--- config.mk ---
export PLATFORM = ihp-sg13g2
export DESIGN_NAME = fetch_ctrl
export DESIGN_NICKNAME = d
export VERILOG_FILES = /design/src/rtl/fetch_pkg.sv /design/src/rtl/fetch_out_reg.sv /design/src/rtl/fetch_ctrl.sv
export SDC_FILE = /design/constraint.sdc
export NUM_CORES = 1
export LEC_CHECK = 0
export BUFFER_PORTS_ARGS = -buffer_cell sg13g2_buf_4
export CAP_MARGIN = 20
export CELL_PAD_IN_SITES_DETAIL_PLACEMENT = 1
export CELL_PAD_IN_SITES_GLOBAL_PLACEMENT = 2
export CORE_UTILIZATION = 35
export DETAILED_ROUTE_END_ITERATION = 10
export PLACE_DENSITY = 0.83
export SYNTH_ARGS = -nofsm -noshare
export SYNTH_HDL_FRONTEND = slang
export SYNTH_HIERARCHICAL = 1
export SYNTH_SLANG_ARGS = --single-unit
--- constraint.sdc ---
create_clock -name clk -period 1.6 [get_ports clk]
set_input_delay 0.24 -clock clk [delete_from_list [all_inputs] [get_ports clk]]
set_output_delay 0.24 -clock clk [all_outputs]
set_load 0.01 [all_outputs]
--- src/rtl/fetch_pkg.sv ---
// Shared state type and constants for the RV32I instruction-fetch controller.
// With MISALIGN_TRAP_EN defined, the state type gains S_HALT for the misaligned-redirect trap.
package fetch_pkg;

`ifdef MISALIGN_TRAP_EN
  typedef enum logic [1:0] {
    S_REQ  = 2'd0,
    S_RESP = 2'd1,
    S_HALT = 2'd2
  } fetch_state_e;
`else
  typedef enum logic [1:0] {
    S_REQ  = 2'd0,
    S_RESP = 2'd1
  } fetch_state_e;
`endif

  localparam logic [31:0] NOP_INSTR        = 32'h0000_0013;
  localparam logic [31:0] DEFAULT_RESET_PC = 32'h0000_0000;
  localparam logic [31:0] PC_INC           = 32'd4;
  localparam logic [31:0] PC_ALIGN_MASK    = 32'hFFFF_FFFC;

endpackage

--- src/rtl/fetch_out_reg.sv ---
// One-entry output register between fetch and decode: holds valid/pc/instr and
// a registered pc+4 so every decode-facing output comes straight from a flop.
module fetch_out_reg
  import fetch_pkg::*;
(
  input  logic        clk,
  input  logic        resetn,
  input  logic        i_load,
  input  logic [31:0] i_load_pc,
  input  logic [31:0] i_load_instr,
  input  logic        i_consume,
  input  logic        i_flush,
  output logic        o_valid,
  output logic [31:0] o_pc,
  output logic [31:0] o_pc4,
  output logic [31:0] o_instr
);

  logic        r_valid;
  logic [31:0] r_pc;
  logic [31:0] r_pc4;
  logic [31:0] r_instr;

  // Flush beats load beats consume; pc/instr keep their last value when invalidated.
  always_ff @(posedge clk or negedge resetn) begin
    if (!resetn) begin
      r_valid <= 1'b0;
      r_pc    <= 32'h0000_0000;
      r_pc4   <= PC_INC;
      r_instr <= NOP_INSTR;
    end else if (i_flush) begin
      r_valid <= 1'b0;
    end else if (i_load) begin
      r_valid <= 1'b1;
      r_pc    <= i_load_pc;
      r_pc4   <= i_load_pc + PC_INC;
      r_instr <= i_load_instr;
    end else if (i_consume) begin
      r_valid <= 1'b0;
    end
  end

  assign o_valid = r_valid;
  assign o_pc    = r_pc;
  assign o_pc4   = r_pc4;
  assign o_instr = r_instr;

endmodule

--- src/rtl/fetch_ctrl.sv ---
// Instruction-fetch controller: owns the fetch PC, keeps one imem request in flight,
// applies execute redirects and drops stale responses. Optional feature macro: MISALIGN_TRAP_EN.
module fetch_ctrl
  import fetch_pkg::*;
#(
  parameter logic [31:0] RESET_PC = DEFAULT_RESET_PC
) (
  input  logic        clk,
  input  logic        resetn,
  input  logic        i_stall,
  input  logic        i_redirect,
  input  logic [31:0] i_redirect_pc,
  output logic        o_imem_req,
  output logic [31:0] o_imem_addr,
  input  logic        i_imem_gnt,
  input  logic        i_imem_rvalid,
  input  logic [31:0] i_imem_rdata,
  output logic        o_if_valid,
  output logic [31:0] o_if_pc,
  output logic [31:0] o_if_pc4,
  output logic [31:0] o_if_instr,
  output logic        o_misalign
);

  fetch_state_e r_state;
  fetch_state_e w_next_state;
  logic [31:0]  r_pc;
  logic [31:0]  w_next_pc;
  logic [31:0]  w_redir_pc;
  logic         r_kill;
  logic         w_next_kill;
  logic         w_capture;
  logic         w_drain;
  logic         w_consume;
  logic         w_granted;
  logic         w_if_valid;

`ifdef MISALIGN_TRAP_EN
  logic w_misaligned;
  logic w_next_misalign;
  logic r_misalign;
  assign w_redir_pc   = i_redirect_pc;
  assign w_misaligned = |i_redirect_pc[1:0];
`else
  assign w_redir_pc   = i_redirect_pc & PC_ALIGN_MASK;
`endif

  // A new request is only offered when its response will have somewhere to land.
  assign w_consume   = w_if_valid && !i_stall;
  assign w_drain     = !w_if_valid || !i_stall;
  assign o_imem_req  = (r_state == S_REQ) && w_drain;
  assign o_imem_addr = r_pc;
  assign w_granted   = o_imem_req && i_imem_gnt;

  always_ff @(posedge clk or negedge resetn) begin
    if (!resetn) begin
      r_state <= S_REQ;
      r_pc    <= RESET_PC;
      r_kill  <= 1'b0;
    end else begin
      r_state <= w_next_state;
      r_pc    <= w_next_pc;
      r_kill  <= w_next_kill;
    end
  end

  always_comb begin
    w_next_state = r_state;
    w_next_pc    = r_pc;
    w_next_kill  = r_kill;
    w_capture    = 1'b0;
`ifdef MISALIGN_TRAP_EN
    w_next_misalign = 1'b0;
`endif
    case (r_state)
      S_REQ: begin
        if (w_granted) w_next_state = S_RESP;
      end
      S_RESP: begin
        if (i_imem_rvalid) begin
          w_next_state = S_REQ;
          w_next_kill  = 1'b0;
          if (!r_kill) begin
            w_capture = 1'b1;
            w_next_pc = r_pc + PC_INC;
          end
        end
      end
`ifdef MISALIGN_TRAP_EN
      S_HALT: begin
        if (i_imem_rvalid) w_next_kill = 1'b0;
      end
`endif
      default: w_next_state = S_REQ;
    endcase

    // Redirect wins over everything; kill marks whichever response is still owed.
    if (i_redirect) begin
      w_capture = 1'b0;
      w_next_pc = w_redir_pc;
      case (r_state)
        S_REQ:   w_next_kill = w_granted;
        S_RESP:  w_next_kill = !i_imem_rvalid;
        default: ;
      endcase
`ifdef MISALIGN_TRAP_EN
      if (w_misaligned) begin
        w_next_state    = S_HALT;
        w_next_misalign = 1'b1;
      end else if (r_state == S_HALT) begin
        w_next_state = w_next_kill ? S_RESP : S_REQ;
      end
`endif
    end
  end

`ifdef MISALIGN_TRAP_EN
  always_ff @(posedge clk or negedge resetn) begin
    if (!resetn) r_misalign <= 1'b0;
    else         r_misalign <= w_next_misalign;
  end
  assign o_misalign = r_misalign;
`else
  assign o_misalign = 1'b0;
`endif

  fetch_out_reg u_out_reg (
    .clk          (clk),
    .resetn       (resetn),
    .i_load       (w_capture),
    .i_load_pc    (r_pc),
    .i_load_instr (i_imem_rdata),
    .i_consume    (w_consume),
    .i_flush      (i_redirect),
    .o_valid      (w_if_valid),
    .o_pc         (o_if_pc),
    .o_pc4        (o_if_pc4),
    .o_instr      (o_if_instr)
  );

  assign o_if_valid = w_if_valid;

endmodule

--- ihp-sg13g2_excerpts/config.mk ---
# Excerpt of ihp-sg13g2/config.mk
# A value set with ?= is a default, which the design's own settings replace.
export DONT_USE_CELLS += \
sg13g2_lgcp_1 \
sg13g2_sighold \
sg13g2_slgcp_1 \
sg13g2_dfrbp_2
export IO_PLACER_V ?= Metal2
export IO_PLACER_H ?= Metal3
export CORE_MARGIN ?= 17.5
export PLACE_DENSITY ?= 0.65
export MIN_ROUTING_LAYER    ?= Metal2
export MAX_ROUTING_LAYER    ?= Metal5
--- ihp-sg13g2_excerpts/tech.lef ---
# Excerpt of ihp-sg13g2/lef/sg13g2_tech.lef
LAYER Metal2
  TYPE ROUTING ;
  DIRECTION VERTICAL ;
  PITCH 0.48 ;
  WIDTH 0.20 ;
END Metal2
LAYER Metal3
  TYPE ROUTING ;
  DIRECTION HORIZONTAL ;
  PITCH 0.42 ;
  WIDTH 0.20 ;
END Metal3
LAYER Metal4
  TYPE ROUTING ;
  DIRECTION VERTICAL ;
  PITCH 0.48 ;
  WIDTH 0.20 ;
END Metal4
LAYER Metal5
  TYPE ROUTING ;
  DIRECTION HORIZONTAL ;
  PITCH 0.42 ;
  WIDTH 0.20 ;
END Metal5
# Excerpt of ihp-sg13g2/lef/sg13g2_stdcell.lef
SITE CoreSite
  CLASS CORE ;
  SIZE 0.48 BY 3.78 ;
END CoreSite
--- ihp-sg13g2_excerpts/setRC.tcl ---
# Excerpt of ihp-sg13g2/setRC.tcl
# Resistance in kohm and capacitance in pF, per um of wire. Final timing uses extracted values instead.
set_layer_rc -layer Metal2 -resistance 2.53519E-03 -capacitance 1.69121E-04
set_layer_rc -layer Metal3 -resistance 1.54329E-03 -capacitance 1.82832E-04
set_layer_rc -layer Metal4 -resistance 6.31424E-04 -capacitance 1.66454E-04
set_layer_rc -layer Metal5 -resistance 6.84051E-04 -capacitance 8.57431E-05
set_wire_rc -signal -resistance 2.07259E-03 -capacitance 1.73072E-04
set_wire_rc -clock -resistance 2.48603E-03 -capacitance 1.44812E-04
--- ihp-sg13g2_excerpts/cells.lib ---
/* Excerpt of the cell library that the flow read, with its values unchanged. Cells: for some kinds
   of gate, the type with the most total area after synthesis (run 1). It also covers part of the
   worst setup path after layout (run 1). Delay tables are given for some arcs of that path. Of an
   arc's conditions, only those that set its delay on the path are kept. The other tables are
   samples, cut to their first index points. Everything else is left out. */
/* ihp-sg13g2/lib/sg13g2_stdcell_typ_1p20V_25C.lib */
library (sg13g2_stdcell_typ_1p20V_25C) {
  delay_model : table_lookup;
  capacitive_load_unit (1,pf);
  leakage_power_unit : "1pW";
  time_unit : "1ns";
  voltage_unit : "1V";
  nom_temperature : 25;
  nom_voltage : 1.2;
  operating_conditions (sg13g2_stdcell_typ_1p20V_25C) {
    process : 1;
    temperature : 25;
    voltage : 1.2;
  }
  power_lut_template (POWER_7x7ds1) {
    variable_1 : input_transition_time;
    variable_2 : total_output_net_capacitance;
  }
  lu_table_template (TIMING_DELAY_7x7ds1) {
    variable_1 : input_net_transition;
    variable_2 : total_output_net_capacitance;
  }
  power_lut_template (passive_POWER_7x1ds1) {
    variable_1 : input_transition_time;
  }
  cell (sg13g2_dfrbpq_1) {
    area : 48.9888;
    cell_leakage_power : 510.516;
    pin (Q) {
      direction : "output";
      function : "IQ";
      timing () {
        related_pin : "CLK";
        timing_sense : non_unate;
        timing_type : rising_edge;
        cell_rise (TIMING_DELAY_7x7ds1) {
          index_1 ("0.0186, 0.0966, 0.174, 0.3294, 0.6408, 1.263, 2.5074");
          index_2 ("0.001, 0.0234, 0.039, 0.0648, 0.108, 0.18, 0.3");
          values ( \
            "0.156312, 0.221556, 0.264872, 0.336742, 0.456284, 0.655461, 0.98727", \
            "0.193883, 0.259702, 0.303134, 0.374646, 0.494267, 0.693571, 1.02603", \
            "0.219552, 0.28525, 0.328671, 0.400172, 0.519756, 0.718981, 1.05283", \
            "0.258003, 0.323679, 0.367198, 0.438686, 0.558207, 0.75734, 1.0894", \
            "0.313349, 0.378983, 0.422406, 0.494019, 0.613563, 0.812697, 1.14462", \
            "0.389671, 0.455303, 0.498808, 0.570266, 0.689911, 0.889149, 1.22102", \
            "0.492522, 0.55849, 0.601935, 0.673454, 0.793027, 0.992345, 1.32417" \
          );
        }
      }
    }
    pin (CLK) {
      direction : "input";
      capacitance : 0.00276968;
      internal_power () {
        rise_power (passive_POWER_7x1ds1) {
          index_1 ("0.0186, 0.0966, 0.174");
          values ( \
            "0.0110468, 0.0106605, 0.0106869" \
          );
        }
      }
    }
    pin (D) {
      direction : "input";
      capacitance : 0.00141962;
    }
    pin (RESET_B) {
      direction : "input";
      capacitance : 0.00508666;
    }
    ff (IQ,IQN) {
      clear : "RESET_B'";
      clocked_on : "CLK";
      next_state : "D";
    }
  }
  cell (sg13g2_mux2_1) {
    area : 18.144;
    cell_leakage_power : 246.339;
    pin (X) {
      direction : "output";
      function : "(!S*A0)+(S*A1)";
      timing () {
        related_pin : "S";
        timing_sense : negative_unate;
        timing_type : combinational;
        when : "(A0 * !A1)";
        cell_rise (TIMING_DELAY_7x7ds1) {
          index_1 ("0.0186, 0.0966, 0.174, 0.3294, 0.6408, 1.263, 2.5074");
          index_2 ("0.001, 0.0234, 0.039, 0.0648, 0.108, 0.18, 0.3");
          values ( \
            "0.115562, 0.184804, 0.228487, 0.300162, 0.420002, 0.619189, 0.950864", \
            "0.148863, 0.218209, 0.261906, 0.333675, 0.453421, 0.652689, 0.984593", \
            "0.169573, 0.238893, 0.282511, 0.354227, 0.473924, 0.673092, 1.00505", \
            "0.198968, 0.268352, 0.312032, 0.383808, 0.503451, 0.702602, 1.03451", \
            "0.239616, 0.309238, 0.352924, 0.424786, 0.544443, 0.743686, 1.07545", \
            "0.291374, 0.361519, 0.405289, 0.477068, 0.596893, 0.796155, 1.12786", \
            "0.354329, 0.426147, 0.46997, 0.541779, 0.661602, 0.861093, 1.19323" \
          );
        }
      }
      internal_power () {
        related_pin : "S";
        rise_power (POWER_7x7ds1) {
          index_1 ("0.0186, 0.0966");
          index_2 ("0.001, 0.0234, 0.039");
          values ( \
            "0.00907677, 0.00945737, 0.00948487", \
            "0.00898543, 0.00934673, 0.00940513" \
          );
        }
      }
    }
    pin (A0) {
      direction : "input";
      capacitance : 0.00278055;
    }
    pin (A1) {
      direction : "input";
      capacitance : 0.00288461;
    }
    pin (S) {
      direction : "input";
      capacitance : 0.00505031;
    }
  }
  cell (sg13g2_nor2_1) {
    area : 7.2576;
    pin (Y) {
      direction : "output";
      function : "!(A+B)";
      timing () {
        related_pin : "B";
        timing_sense : negative_unate;
        timing_type : combinational;
        cell_rise (TIMING_DELAY_7x7ds1) {
          index_1 ("0.0186, 0.0966, 0.174, 0.3294, 0.6408, 1.263, 2.5074");
          index_2 ("0.001, 0.0234, 0.039, 0.0648, 0.108, 0.18, 0.3");
          values ( \
            "0.0354437, 0.167884, 0.257977, 0.406183, 0.654438, 1.06774, 1.75696", \
            "0.0583183, 0.203188, 0.293381, 0.442158, 0.690831, 1.10461, 1.79402", \
            "0.0706742, 0.236449, 0.327929, 0.476635, 0.725244, 1.14, 1.82824", \
            "0.0875366, 0.294866, 0.395804, 0.54924, 0.798443, 1.21217, 1.90141", \
            "0.110238, 0.382659, 0.507416, 0.682432, 0.944948, 1.36212, 2.05097", \
            "0.139966, 0.503209, 0.664244, 0.885028, 1.19355, 1.64636, 2.34522", \
            "0.178398, 0.659607, 0.878351, 1.16965, 1.5666, 2.11326, 2.89652" \
          );
        }
      }
    }
    pin (A) {
      direction : "input";
      capacitance : 0.00304068;
    }
    pin (B) {
      direction : "input";
      capacitance : 0.00291906;
    }
  }
  cell (sg13g2_o21ai_1) {
    area : 9.072;
    cell_leakage_power : 126.64;
    pin (Y) {
      direction : "output";
      function : "!((A1+A2)*B1)";
    }
    pin (A1) {
      direction : "input";
      capacitance : 0.00337155;
    }
    pin (A2) {
      direction : "input";
      capacitance : 0.0033406;
    }
    pin (B1) {
      direction : "input";
      capacitance : 0.00320963;
    }
  }
}
-- After elaboration in Yosys (flattened, before gate mapping)
Index checks and enable logic that the tools add are counted.
W data, S select, Z words.
- equal/unequal tests: 4
- bitwise gates (word level): 1
- $add $sub $neg: 1
- reduce and logical (&&, ||, !) cells: 14
- multiplexer cells: 18
- operator list (kind ; number):
    $mux W32 ; 4
    $add A32 B3 Y32 const B ; 1
    $mux W1 ; 10
    $ne A2 B2 Y1 const B ; 3
    $mux W2 ; 2
    $pmux W2 S2 ; 1
    $reduce_and A2 Y1 ; 2
    $reduce_bool A2 Y1 ; 2
    $logic_and A1 B1 Y1 ; 3
    $logic_not A1 Y1 ; 3
    $reduce_and A3 Y1 ; 1
    $reduce_bool A3 Y1 ; 1
    $eq A2 B1 Y1 const B ; 1
    $logic_not A2 Y1 ; 1
    $pmux W1 S2 ; 1
    $logic_or A1 B1 Y1 ; 1
    $not A1 Y1 ; 1
- input bits: 70
- register bits: 132
- output and inout bits: 131
- logic and storage cells: 45

-- Logic depth before layout (Yosys ltp)
Gate-level depths: netlist (run 1).
- depth in word-level cells: 6
- mapped depth: 9

-- Hierarchy
The synthesis (run 1) kept the hierarchy.
- modules (own cells, without submodules) (module ; area an instance (µm²) ; seq. area each (µm²) ; cells each ; times used):
    fetch_out_reg ; 7707.4 ; 4653.9 ; 371 ; 1
    fetch_ctrl ; 3485.5 ; 1567.6 ; 210 ; 1

-- Least setup slack after synthesis (run 1)
No wires, ideal clock.
- path type: input to register
- start point: in i_redirect
- end point: reg u_out_reg.r_instr[10], in the netlist u_out_reg/o_instr[10]
- library setup time: 0.122 ns
- path slack: 0.166 ns
- arrival: 1.312 ns
- path buffers: 4
- data required time: 1.478 ns
- stages: 7
- path through: buf_1 -> buf_1 -> nor2_1 -> nor2b_1 -> buf_1 -> buf_2 -> mux2_1
- cells in the longest elaborated chain, start to end: 2
- RTL lines (element ; RTL line ; text):
    from (decl) ; fetch_ctrl.sv:11 ; input logic i_redirect,
    $mux W1 ; fetch_ctrl.sv:98 ; if (i_redirect) begin
    net w_capture ; fetch_ctrl.sv:32 ; logic w_capture;
    $reduce_and A2 Y1 (no source line) ; n/a ;
    to (signal assigned) ; fetch_out_reg.sv:37 ; r_instr <= i_load_instr;
    to (decl) ; fetch_out_reg.sv:22 ; logic [31:0] r_instr;
The timed path passes the listed nets, and every way through them passes these cells.
A chain may end at the register's enable or synchronous reset.

-- Worst setup path in the final report (run 1)
- start point: reg r_state[0]
- end point: reg u_out_reg.r_pc[13], in the netlist u_out_reg/o_pc[13]
- cells in the longest elaborated chain, start to end: 4
- RTL lines (element ; RTL line ; text):
    from (decl) ; fetch_ctrl.sv:25 ; fetch_state_e r_state;
    from (signal assigned) ; fetch_ctrl.sv:61 ; r_state <= w_next_state;
    $eq A2 B1 Y1 ; fetch_ctrl.sv:75 ; case (r_state)
    $mux W1 ; fetch_ctrl.sv:75 ;
    $mux W1 ; fetch_ctrl.sv:98 ;
    net w_capture ; fetch_ctrl.sv:32 ;
    $reduce_and A2 Y1 (no source line) ; n/a ;
    to (signal assigned) ; fetch_out_reg.sv:35 ; r_pc <= i_load_pc;
    to (decl) ; fetch_out_reg.sv:20 ; logic [31:0] r_pc;
The timed path passes the listed nets, and every way through them passes these cells.

-- Cells and area after synthesis (run 1), for the excerpt's cell types
- instances and area (library cell ; number ; area (µm²)):
    dfrbpq_1 ; 127 ; 6221.6
    mux2_1 ; 45 ; 816.5
    o21ai_1 ; 64 ; 580.6
    nor2_1 ; 10 ; 72.6
    other types (28) ; 335 ; 3501.6
    all cells ; 581 ; 11192.9

-- Slew, load and delay along the final worst setup path (run 1)
With extracted wires. A load is pins plus wire; the timer also models wire resistance, so a delay can differ from the table's value at that load.
- path type: register to register
- launch clock arrival: 0.3607 ns
- arc by arc (library cell ; timing arc ; edge in and out ; input wire delay (ns) ; input slew (ns) ; load (pF) ; arc delay (ns)):
    dfrbpq_1 ; CLK to Q ; rise to rise ; 0.0000 ; 0.0231 ; 0.0263 ; 0.2315
    nand3b_1 ; C to Y ; rise to fall ; 0.0004 ; 0.1126 ; 0.0113 ; 0.1544
    nor2_1 ; B to Y ; fall to rise ; 0.0002 ; 0.1192 ; 0.0154 ; 0.1591
    nand2b_1 ; B to Y ; rise to fall ; 0.0002 ; 0.1526 ; 0.0055 ; 0.0951
    buf_4 ; A to X ; fall to fall ; 0.0001 ; 0.0581 ; 0.0445 ; 0.1108
    buf_1 ; A to X ; fall to fall ; 0.0007 ; 0.0482 ; 0.0361 ; 0.1489
    buf_1 ; A to X ; fall to fall ; 0.0008 ; 0.1173 ; 0.0578 ; 0.2238
    mux2_1 ; S to X ; fall to rise ; 0.0016 ; 0.1833 ; 0.0039 ; 0.1802
- arrival: 1.6685 ns
- data required time: 1.8475 ns
- path slack: 0.1790 ns

==> results of run 1 <==
[how the worst min path moves through the flow]
stage / slack (ns) / endpoint
after CTS: 0.01 / u_out_reg/o_instr[1]$_DFFE_PN1P_
after floorplan: 0.26 / u_out_reg/o_instr[0]$_DFFE_PN1P_
after detailed placement: 0.28 / u_out_reg/o_pc4[11]$_DFFE_PN0P_
after global placement: 0.27 / u_out_reg/o_instr[1]$_DFFE_PN1P_
after global routing: 0.01 / o_imem_addr[24]$_DFFE_PN0P_
final: 0.04 / u_out_reg/o_valid$_DFFE_PN0P_
[critical path, cell delays in order, from the launching register on]
cell and delay, ns:
dfrbpq_1 0.23, nand3b_1 0.15, nor2_1 0.16, nand2b_1 0.10
buf_4 0.11, buf_1 0.15, buf_1 0.22, mux2_1 0.18
[cell usage after synthesis, types with 5 or more instances]
master    instances
dfrbpq_1        127
nand2_1          73
o21ai_1          64
mux2_1           45
nand3_1          34
buf_1            29
xnor2_1          28
and2_1           18
inv_1            17
nand4_1          17
a21o_1           16
xor2_1           15
and4_1           12
nor4_2           12
nor2_1           10
or4_1            10
nor3_1            9
buf_2             8
and3_1            6
a21oi_1           5
[timing repair]
item                                    CTS  global route
resized for setup                         0             1
endpoints found under the hold margin     0             0
endpoints found under the setup margin    0             1
[cells by family after synthesis]
family	count (synthesis)
simple gates	216
mux	45
compound gates	91
xor+xnor	43
other cells	1
flops	127
buf+inv	58
[power by group]
part / internal (mW) / total, mW / switching [mW]
logic: 1.49 / 2.51 / 1.01
registers: 5.68 / 6.13 / 0.451
clock network: 2.96 / 4.16 / 1.20
total: 10.1 / 12.8 / 2.67
[state kept, by name, indices dropped and copies added (netlist names)]
| register | count |
|---|---|
| u_out_reg/o_instr | 32 |
| r_kill | 1 |
| o_imem_addr | 30 |
| u_out_reg/o_valid | 1 |
| r_state | 1 |
| u_out_reg/o_pc4 | 30 |
| u_out_reg/o_pc | 32 |
[cell usage in the layout (no fill, tap or decap), types with 12 or more instances in the layout]
master / n
buf_1: 85
mux2_1: 45
a21o_1: 16
buf_2: 12
buf_4: 199
nand4_1: 17
nor4_2: 12
buf_16: 16
nand3_1: 34
xnor2_1: 28
and2_1: 18
dfrbpq_1: 127
and4_1: 12
buf_8: 36
nand2_1: 73
xor2_1: 15
o21ai_1: 64
inv_1: 18
[cell type report]
type,instances,area (um2),area share [%]
Sequential cell,127,6220,38.8
Multi-Input combinational cell,395,4490,28.0
Timing Repair Buffer,299,3690,23.0
Clock buffer,49,1500,9.38
Inverter,17,92.5,0.577
Tie cell,5,36.3,0.226
Clock inverter,1,5.44,0.0339
[per-stage QoR]
step	setup WS [ns]	utilization (%)	hold slack, ns	std cells	power (mW)
after CTS	0.148	51.6	0.0131	893	12.9
after global routing	0.0427	51.6	0.0148	893	13.3
after global placement	0.143	46.8	0.275	843	8.61
after detailed placement	0.104	46.8	0.279	843	8.70
after floorplan	0.166	-	0.263	585	6.88
final	0.179	51.6	0.0355	893	12.8
[layer usage]
| metal | vias to the layer above | global-route usage, % | routed length [um] |
|---|---|---|---|
| Metal2 | 2532 | 20.6 | 15400 |
| Metal3 | 65 | 14.1 | 13700 |
| Metal4 | 2 | 0.0482 | 280 |
| Metal5 | - | 0 | 8 |
| Metal1 | 2762 | - | - |
==> impl_metrics.toml, run 1 <==
[clock_network]
clock_latency_ns = 0.37
cts.sinks = 127
numCtsBuffers = 49
ctsLongestPathBuffers = 3
cts_setup_buffers = 0
cts_tree = "built"
hold_buffers = 0
cts_max_level = 5
cts-root-buf = "buf_8"
path_clk_slew_ns = 0.02

[worst_hold_path]
holdCritPathClass = "input pin to register"
worstHoldStart = "i_redirect"
min_delay_path_depth = 2

[floorplan]
io_pins = 201
num_rows = 46
die_w_um = 214
initial_core_util_pct = 36.1
coreArea_um2 = 31000
die_h_um = 214
die-area_um2 = 45700
n_tap_cell = 0

[grt]
grt-ovfl-total = 0
grt_max_degree = 17
grt_use_total_pct = 8.54
first_global_vias = 5901
antenna_found_initial = 0
grt_pass1_wl_mm = 44.3

[final_layout]
fin_area_um2 = 16000
fin_nets = 964
diodes = 0
fillCellCount = 1973
drive_gt1_share_pct = 30.8
area_delta_synth_final_pct = 43.3

[synth]
synth_compound_area_share_pct = 8.06
synth_xor_xnor_area_share_pct = 5.58
synth_top_cells_by_area = "dfrbpq_1 (56%), mux2_1 (7.3%), o21ai_1 (5.2%)"
synth.area.mux_share_pct = 7.29
ys_seq_area_share_pct = 55.6
synth_cell_types = 32
synth_top_area_share_pct = 55.6
synth_comb_area_leader = "simple AND/OR/NAND/NOR gates"
yosysTopAreaCell = "dfrbpq_1"
synth_cells = 581
synth-simple-area-share_pct = 19.2
ys_ff_latch = 127
synth_warnings = 4
synth-main-ff-cell = "dfrbpq_1"
syn_area_um2 = 11200
syn_avg_cell_area_um2 = 19.3

[timing]
max_freq_mhz = 704
tightest_slew_ns = 0.294
layout_min_cycle_time_ns = 1.42
fin_skew_ns = 0.00905
drv_fanout = 1
finalCritPeriodShare_pct = 88.8
hold_viol_final = 0
max_slew_margin_pct = 88.3
drv_slew = 0
final-setup-viol-count = 0
tns_ns = 0
rsz0062_at_grt = "false"

[setup_path]
r2r_cells = 7
cp-startpoint = "r_state[0]$_DFFE_PN0P_"
r2r_setup_slack_ns = 0.18
crit_fanout = 8
cp.arrival_ns = 1.67
worstPathRequired_ns = 1.85
critPathKind = "register to register"
endpoint_kind = "register"
r2r_end = "u_out_reg/o_pc[13]$_DFFE_PN0P_"
cp-endpoint = "u_out_reg/o_pc[13]$_DFFE_PN0P_"
startpoint_type = "register"
r2r-start = "r_state[0]$_DFFE_PN0P_"

[placed_design]
gp_congestion = 0.519
dp_hpwl_mm = 23.2
io_buffers = 195
place_area_um2 = 14500

[route]
viasPerCell = 6.00
postRouteWirelength_mm = 29.4
wire_per_inst_um = 32.9
ant_nets = 0
drtIter0Drc = 292
first_pass_iters = 4
via_count = 5361
remaining_drc_errors = 0

[outcome]
violations = "fanout limit"
outcome = "finished with violations"

[run]
max_cap_violations = 0

[pwr]
leakage_nw = 999
power_density_nw_per_um2 = 798
ir_drop_v = 0.0170
No activity file was read; power rests on OpenSTA's default activity.
==> run 2: changes to the inputs <==
--- a/config.mk
+++ b/config.mk
@@ -10,6 +10,7 @@
 export CELL_PAD_IN_SITES_DETAIL_PLACEMENT = 1
 export CELL_PAD_IN_SITES_GLOBAL_PLACEMENT = 2
 export CORE_UTILIZATION = 35
+export CTS_BUF_LIST = sg13g2_buf_4 sg13g2_buf_8
 export DETAILED_ROUTE_END_ITERATION = 10
 export PLACE_DENSITY = 0.83
 export SYNTH_ARGS = -nofsm -noshare
==> run 2 against run 1 <==
The run still ends with fanout limit unresolved. Combinational power is essentially flat. Cell count is the same. First-iteration DRC count shrank 14%. Sequential cell count is the same. Critical path depth shrank 1. Worst setup slack is essentially flat. Register-to-register slack is essentially flat. Clock skew shrank 0.0023 ns. Fmax is essentially flat. Cell area shrank 2.2%. Via count shrank 0.50%. Wire length shrank 1.2%.
==> impl_metrics.toml, run 2 (synthesis gave the netlist of run 1 again) <==
[outcome]
outcome = "finished with violations"
violations = "fanout limit"

[worst_hold_path]
min_delay_path_depth = 2
holdCritPathClass = "input pin to register"

[floorplan]
coreArea_um2 = 31000
die_h_um = 214
initial_core_util_pct = 36.1
num_rows = 46
n_tap_cell = 0
io_pins = 201
die_w_um = 214
die-area_um2 = 45700

[grt]
first_global_vias = 5912
grt_max_degree = 17
grt_pass1_wl_mm = 44.0
antenna_found_initial = 0
grt_use_total_pct = 8.47
grt-ovfl-total = 0

[route]
remaining_drc_errors = 0
ant_nets = 0
wl_metal3_mm = 13.7
postRouteWirelength_mm = 29.1
viasPerCell = 5.97
wire_per_inst_um = 32.5
via_count = 5334
wl_metal2_mm = 15.2
dr.max_layer_used = "Metal4"
first_pass_iters = 4
wl_metal4_um = 188
drtIter0Drc = 251

[pwr]
ir_drop_v = 0.0125
leakage_nw = 1010
power_density_nw_per_um2 = 760

[setup_path]
cp.arrival_ns = 1.60
r2r_cells = 6
startpoint_type = "register"
critPathKind = "register to register"
crit_fanout = 8
worstPathRequired_ns = 1.78
endpoint_kind = "register"

[clock_network]
path_clk_slew_ns = 0.02
cts_tree = "built"
cts_max_level = 5
clock_latency_ns = 0.30
cts-root-buf = "buf_8"
ctsLongestPathBuffers = 3
numCtsBuffers = 49
hold_buffers = 0
cts_resized = 0
cts_setup_buffers = 0
cts.sinks = 127

[timing]
final-setup-viol-count = 0
rsz0062_at_grt = "false"
tns_ns = 0
finalCritPeriodShare_pct = 88.8
drv_fanout = 1
layout_min_cycle_time_ns = 1.42
max_slew_margin_pct = 88.2
tightest_slew_ns = 0.295
hold_viol_final = 0
max_freq_mhz = 704
layout_setup_ws_ns = 0.179
fin_skew_ns = 0.00672
drv_slew = 0

[final_layout]
drive_gt1_share_pct = 30.7
register_area_um2 = 6220
multi_input_area_um2 = 4490
fin_nets = 964
final_cell_mix = "buf_4 (199), dfrbpq_1 (127), buf_1 (86)"
fillCellCount = 2016
area_delta_synth_final_pct = 40.1
diodes = 0
final_common_cell = "buf_4"

[run]
max_cap_violations = 0

[placed_design]
place_ws_ns = 0.104
io_buffers = 195
dp_hpwl_mm = 23.2
gp_congestion = 0.519
-- run 2: metal layers --
metal   vias to the layer above  global-route usage (%)
Metal1                     2761                       -
Metal3                       55                    14.1
Metal4                        0                  0.0482
Metal2                     2518                    20.3
Metal5                        -                       0
-- run 2: worst paths after layout --
kind	slack [ns]	end	start
max	0.18	o_imem_addr[28]$_DFFE_PN0P_	o_imem_addr[8]$_DFFE_PN0P_
min	0.09	u_out_reg/o_valid$_DFFE_PN0P_	i_redirect
max reg2reg	0.18	o_imem_addr[28]$_DFFE_PN0P_	o_imem_addr[8]$_DFFE_PN0P_
min reg2reg	0.28	u_out_reg/o_pc4[11]$_DFFE_PN0P_	u_out_reg/o_pc4[11]$_DFFE_PN0P_
max in group asynchronous	0.98	u_out_reg/o_pc4[5]$_DFFE_PN0P_	resetn
min in group asynchronous	0.29	u_out_reg/o_instr[19]$_DFFE_PN0P_	resetn
-- run 2: cell type report --
type | instances | share of cell area, %
multi-input cells | 395 | 28.6
clock buffers | 49 | 7.37
tie cells | 5 | 0.231
flip-flops and latches | 127 | 39.7
inverters | 17 | 0.590
repair buffers | 299 | 23.5
clock inverters | 1 | 0.0347
-- run 2: stage by stage --
| step | util (%) | power, mW | area (um2) | hold WS, ns | cells |
|---|---|---|---|---|---|
| after floorplan | - | 6.88 | 11200 | 0.263 | 585 |
| after global placement | 46.8 | 8.61 | 14500 | 0.275 | 843 |
| after detailed placement | 46.8 | 8.70 | 14500 | 0.279 | 843 |
| after CTS | 50.5 | 12.0 | 15700 | 0.0807 | 893 |
| after global routing | 50.5 | 12.4 | 15700 | 0.0351 | 893 |
| final | 50.5 | 11.9 | 15700 | 0.0929 | 893 |
-- run 2: where the power goes --
group          total (mW)  switching [mW]  internal, mW
Combinational        2.50            1.00          1.49
Clock                3.30            1.07          2.24
Sequential           6.13           0.449          5.68
Total                11.9            2.52          9.41
-- run 2: worst max-delay path, cell delays in order, from the launching register on --
cell,delay [ns]
dfrbpq_1,0.25
and4_1,0.25
nand4_1,0.19
buf_1,0.23
nor4_2,0.18
xnor2_1,0.12
o21ai_1,0.07
==> run 3: changes to the inputs <==
--- a/config.mk
+++ b/config.mk
@@ -9,10 +9,10 @@
 export CAP_MARGIN = 20
 export CELL_PAD_IN_SITES_DETAIL_PLACEMENT = 1
 export CELL_PAD_IN_SITES_GLOBAL_PLACEMENT = 2
-export CORE_UTILIZATION = 35
+export CORE_UTILIZATION = 36
 export CTS_BUF_LIST = sg13g2_buf_4 sg13g2_buf_8
 export DETAILED_ROUTE_END_ITERATION = 10
-export PLACE_DENSITY = 0.83
+export PLACE_DENSITY = 0.85
 export SYNTH_ARGS = -nofsm -noshare
 export SYNTH_HDL_FRONTEND = slang
 export SYNTH_HIERARCHICAL = 1
==> run 3 against run 2 <==
Largest power group unchanged. Cell area decreased by 0.29%. Combinational power is essentially flat. Highest routed layer unchanged. Worst setup slack got worse by 0.014 ns. The flow still finishes with violations (fanout limit).
==> impl_metrics.toml, run 3 (synthesis gave the netlist of run 1 again) <==
[timing]
hold_ws_ns = 0.0971
rsz0062_at_grt = "false"
final-setup-viol-count = 0
max_slew_margin_pct = 88.0
max_freq_mhz = 697
tightest_slew_ns = 0.301
fin_skew_ns = 0.00894
tns_ns = 0
drv_fanout = 1
drv_slew = 0
layout_setup_ws_ns = 0.165
finalCritPeriodShare_pct = 89.7
hold_viol_final = 0
layout_min_cycle_time_ns = 1.44

[floorplan]
die-area_um2 = 44700
coreArea_um2 = 30500
die_h_um = 211
n_tap_cell = 0
io_pins = 201
die_w_um = 211
num_rows = 46
initial_core_util_pct = 36.6

[setup_path]
cp.arrival_ns = 1.62
endpoint_kind = "register"
r2r-start = "r_state[0]$_DFFE_PN0P_"
r2r_end = "u_out_reg/o_instr[22]$_DFFE_PN0P_"
crit_fanout = 8
cp-startpoint = "r_state[0]$_DFFE_PN0P_"
startpoint_type = "register"
r2r_cells = 7
critPathKind = "register to register"
r2r_setup_slack_ns = 0.16
worstPathRequired_ns = 1.78

[pwr]
share_comb_of_total_power_pct = 20.8
total_power_mw = 11.9
leakage_nw = 979
p_clk_share_pct = 27.7
switchingPower_mw = 2.50
ir_drop_v = 0.0107
power_density_nw_per_um2 = 761
p_int_mw = 9.40
switching_share_pct = 21.0
seq_power_share_pct = 51.4

[worst_hold_path]
min_delay_path_depth = 2
hold-path-endpoint = "u_out_reg/o_instr[1]$_DFFE_PN1P_"
worstHoldStart = "i_imem_rdata[1]"
holdCritPathClass = "input pin to register"

[route]
first_pass_iters = 4
wire_per_inst_um = 32.1
postRouteWirelength_mm = 28.6
via_count = 5428
drtIter0Drc = 291
remaining_drc_errors = 0
viasPerCell = 6.09
ant_nets = 0

[outcome]
outcome = "finished with violations"
violations = "fanout limit"

[clock_network]
clock_latency_ns = 0.31
ctsLongestPathBuffers = 3
cts-root-buf = "buf_8"
numCtsBuffers = 49
path_clk_slew_ns = 0.02
cts_setup_buffers = 0
cts_tree = "built"
cts.sinks = 127
hold_buffers = 0
cts_resized = 0
cts_max_level = 5

[grt]
antenna_found_initial = 0
grt_max_degree = 17
first_global_vias = 5899
grt_use_total_pct = 8.61
grt-ovfl-total = 0
grt_pass1_wl_mm = 43.9

[final_layout]
fin_nets = 962
area_delta_synth_final_pct = 39.7
final_common_cell = "buf_4"
drive_gt1_share_pct = 30.4
diodes = 0
final_cell_mix = "buf_4 (197), dfrbpq_1 (127), buf_1 (87)"
finalNonFillerCells = 891

[placed_design]
io_buffers = 195
placedCellCount = 841
place_ws_ns = 0.0911
dp_hpwl_mm = 22.8
gp_congestion = 0.530

[run]
max_cap_violations = 0
run 3: final cells by class:
class	count	area, um2
Inverter	17	92.5
Multi-Input combinational cell	395	4490
Tie cell	5	36.3
Sequential cell	127	6220
Timing Repair Buffer	297	3640
Clock buffer	49	1160
Fill cell	1985	14900
Clock inverter	1	5.44
run 3: how the worst max path moves through the flow:
stage | end | slack (ns) | depth (start not counted)
floorplan | u_out_reg/o_instr[10]$_DFFE_PN0P_ | 0.17 | 7
global placement | u_out_reg/o_instr[18]$_DFFE_PN0P_ | 0.11 | 8
detailed placement | u_out_reg/o_instr[20]$_DFFE_PN0P_ | 0.09 | 8
CTS | u_out_reg/o_instr[22]$_DFFE_PN0P_ | 0.14 | 7
global route | u_out_reg/o_pc4[12]$_DFFE_PN0P_ | 0.03 | 8
finish | u_out_reg/o_instr[22]$_DFFE_PN0P_ | 0.16 | 7
run 3: stage by stage:
step | utilization [%] | instance area (um2)
3_3_place_gp | 47.4 | 14500
6_report | 51.2 | 15600
4_1_cts | 51.2 | 15600
2_1_floorplan | - | 11200
3_5_place_dp | 47.4 | 14500
5_1_grt | 51.2 | 15600
run 3: per-layer routing:
metal | global-route usage, % | vias up | wire length (um)
Metal5 | 0 | - | 0
Metal2 | 21.6 | 2583 | 15400
Metal1 | - | 2779 | -
Metal4 | 0.0297 | 0 | 346
Metal3 | 13.7 | 66 | 12900
run 3: power by group through the flow:
stage | logic (mW) | registers, mW | clock network, mW
2_1_floorplan | 0.641 | 6.23 | 0
3_3_place_gp | 2.47 | 6.11 | 0
3_5_place_dp | 2.52 | 6.15 | 0
4_1_cts | 2.54 | 6.14 | 3.34
5_1_grt | 2.68 | 6.21 | 3.49
6_report | 2.48 | 6.12 | 3.30
run 3: worst max-delay path: stages, from the launching register on:
cell	delay, ns
dfrbpq_1	0.23
nand3b_1	0.16
nor2_1	0.17
nor2b_1	0.18
buf_8	0.12
buf_4	0.11
buf_2	0.15
mux2_1	0.19
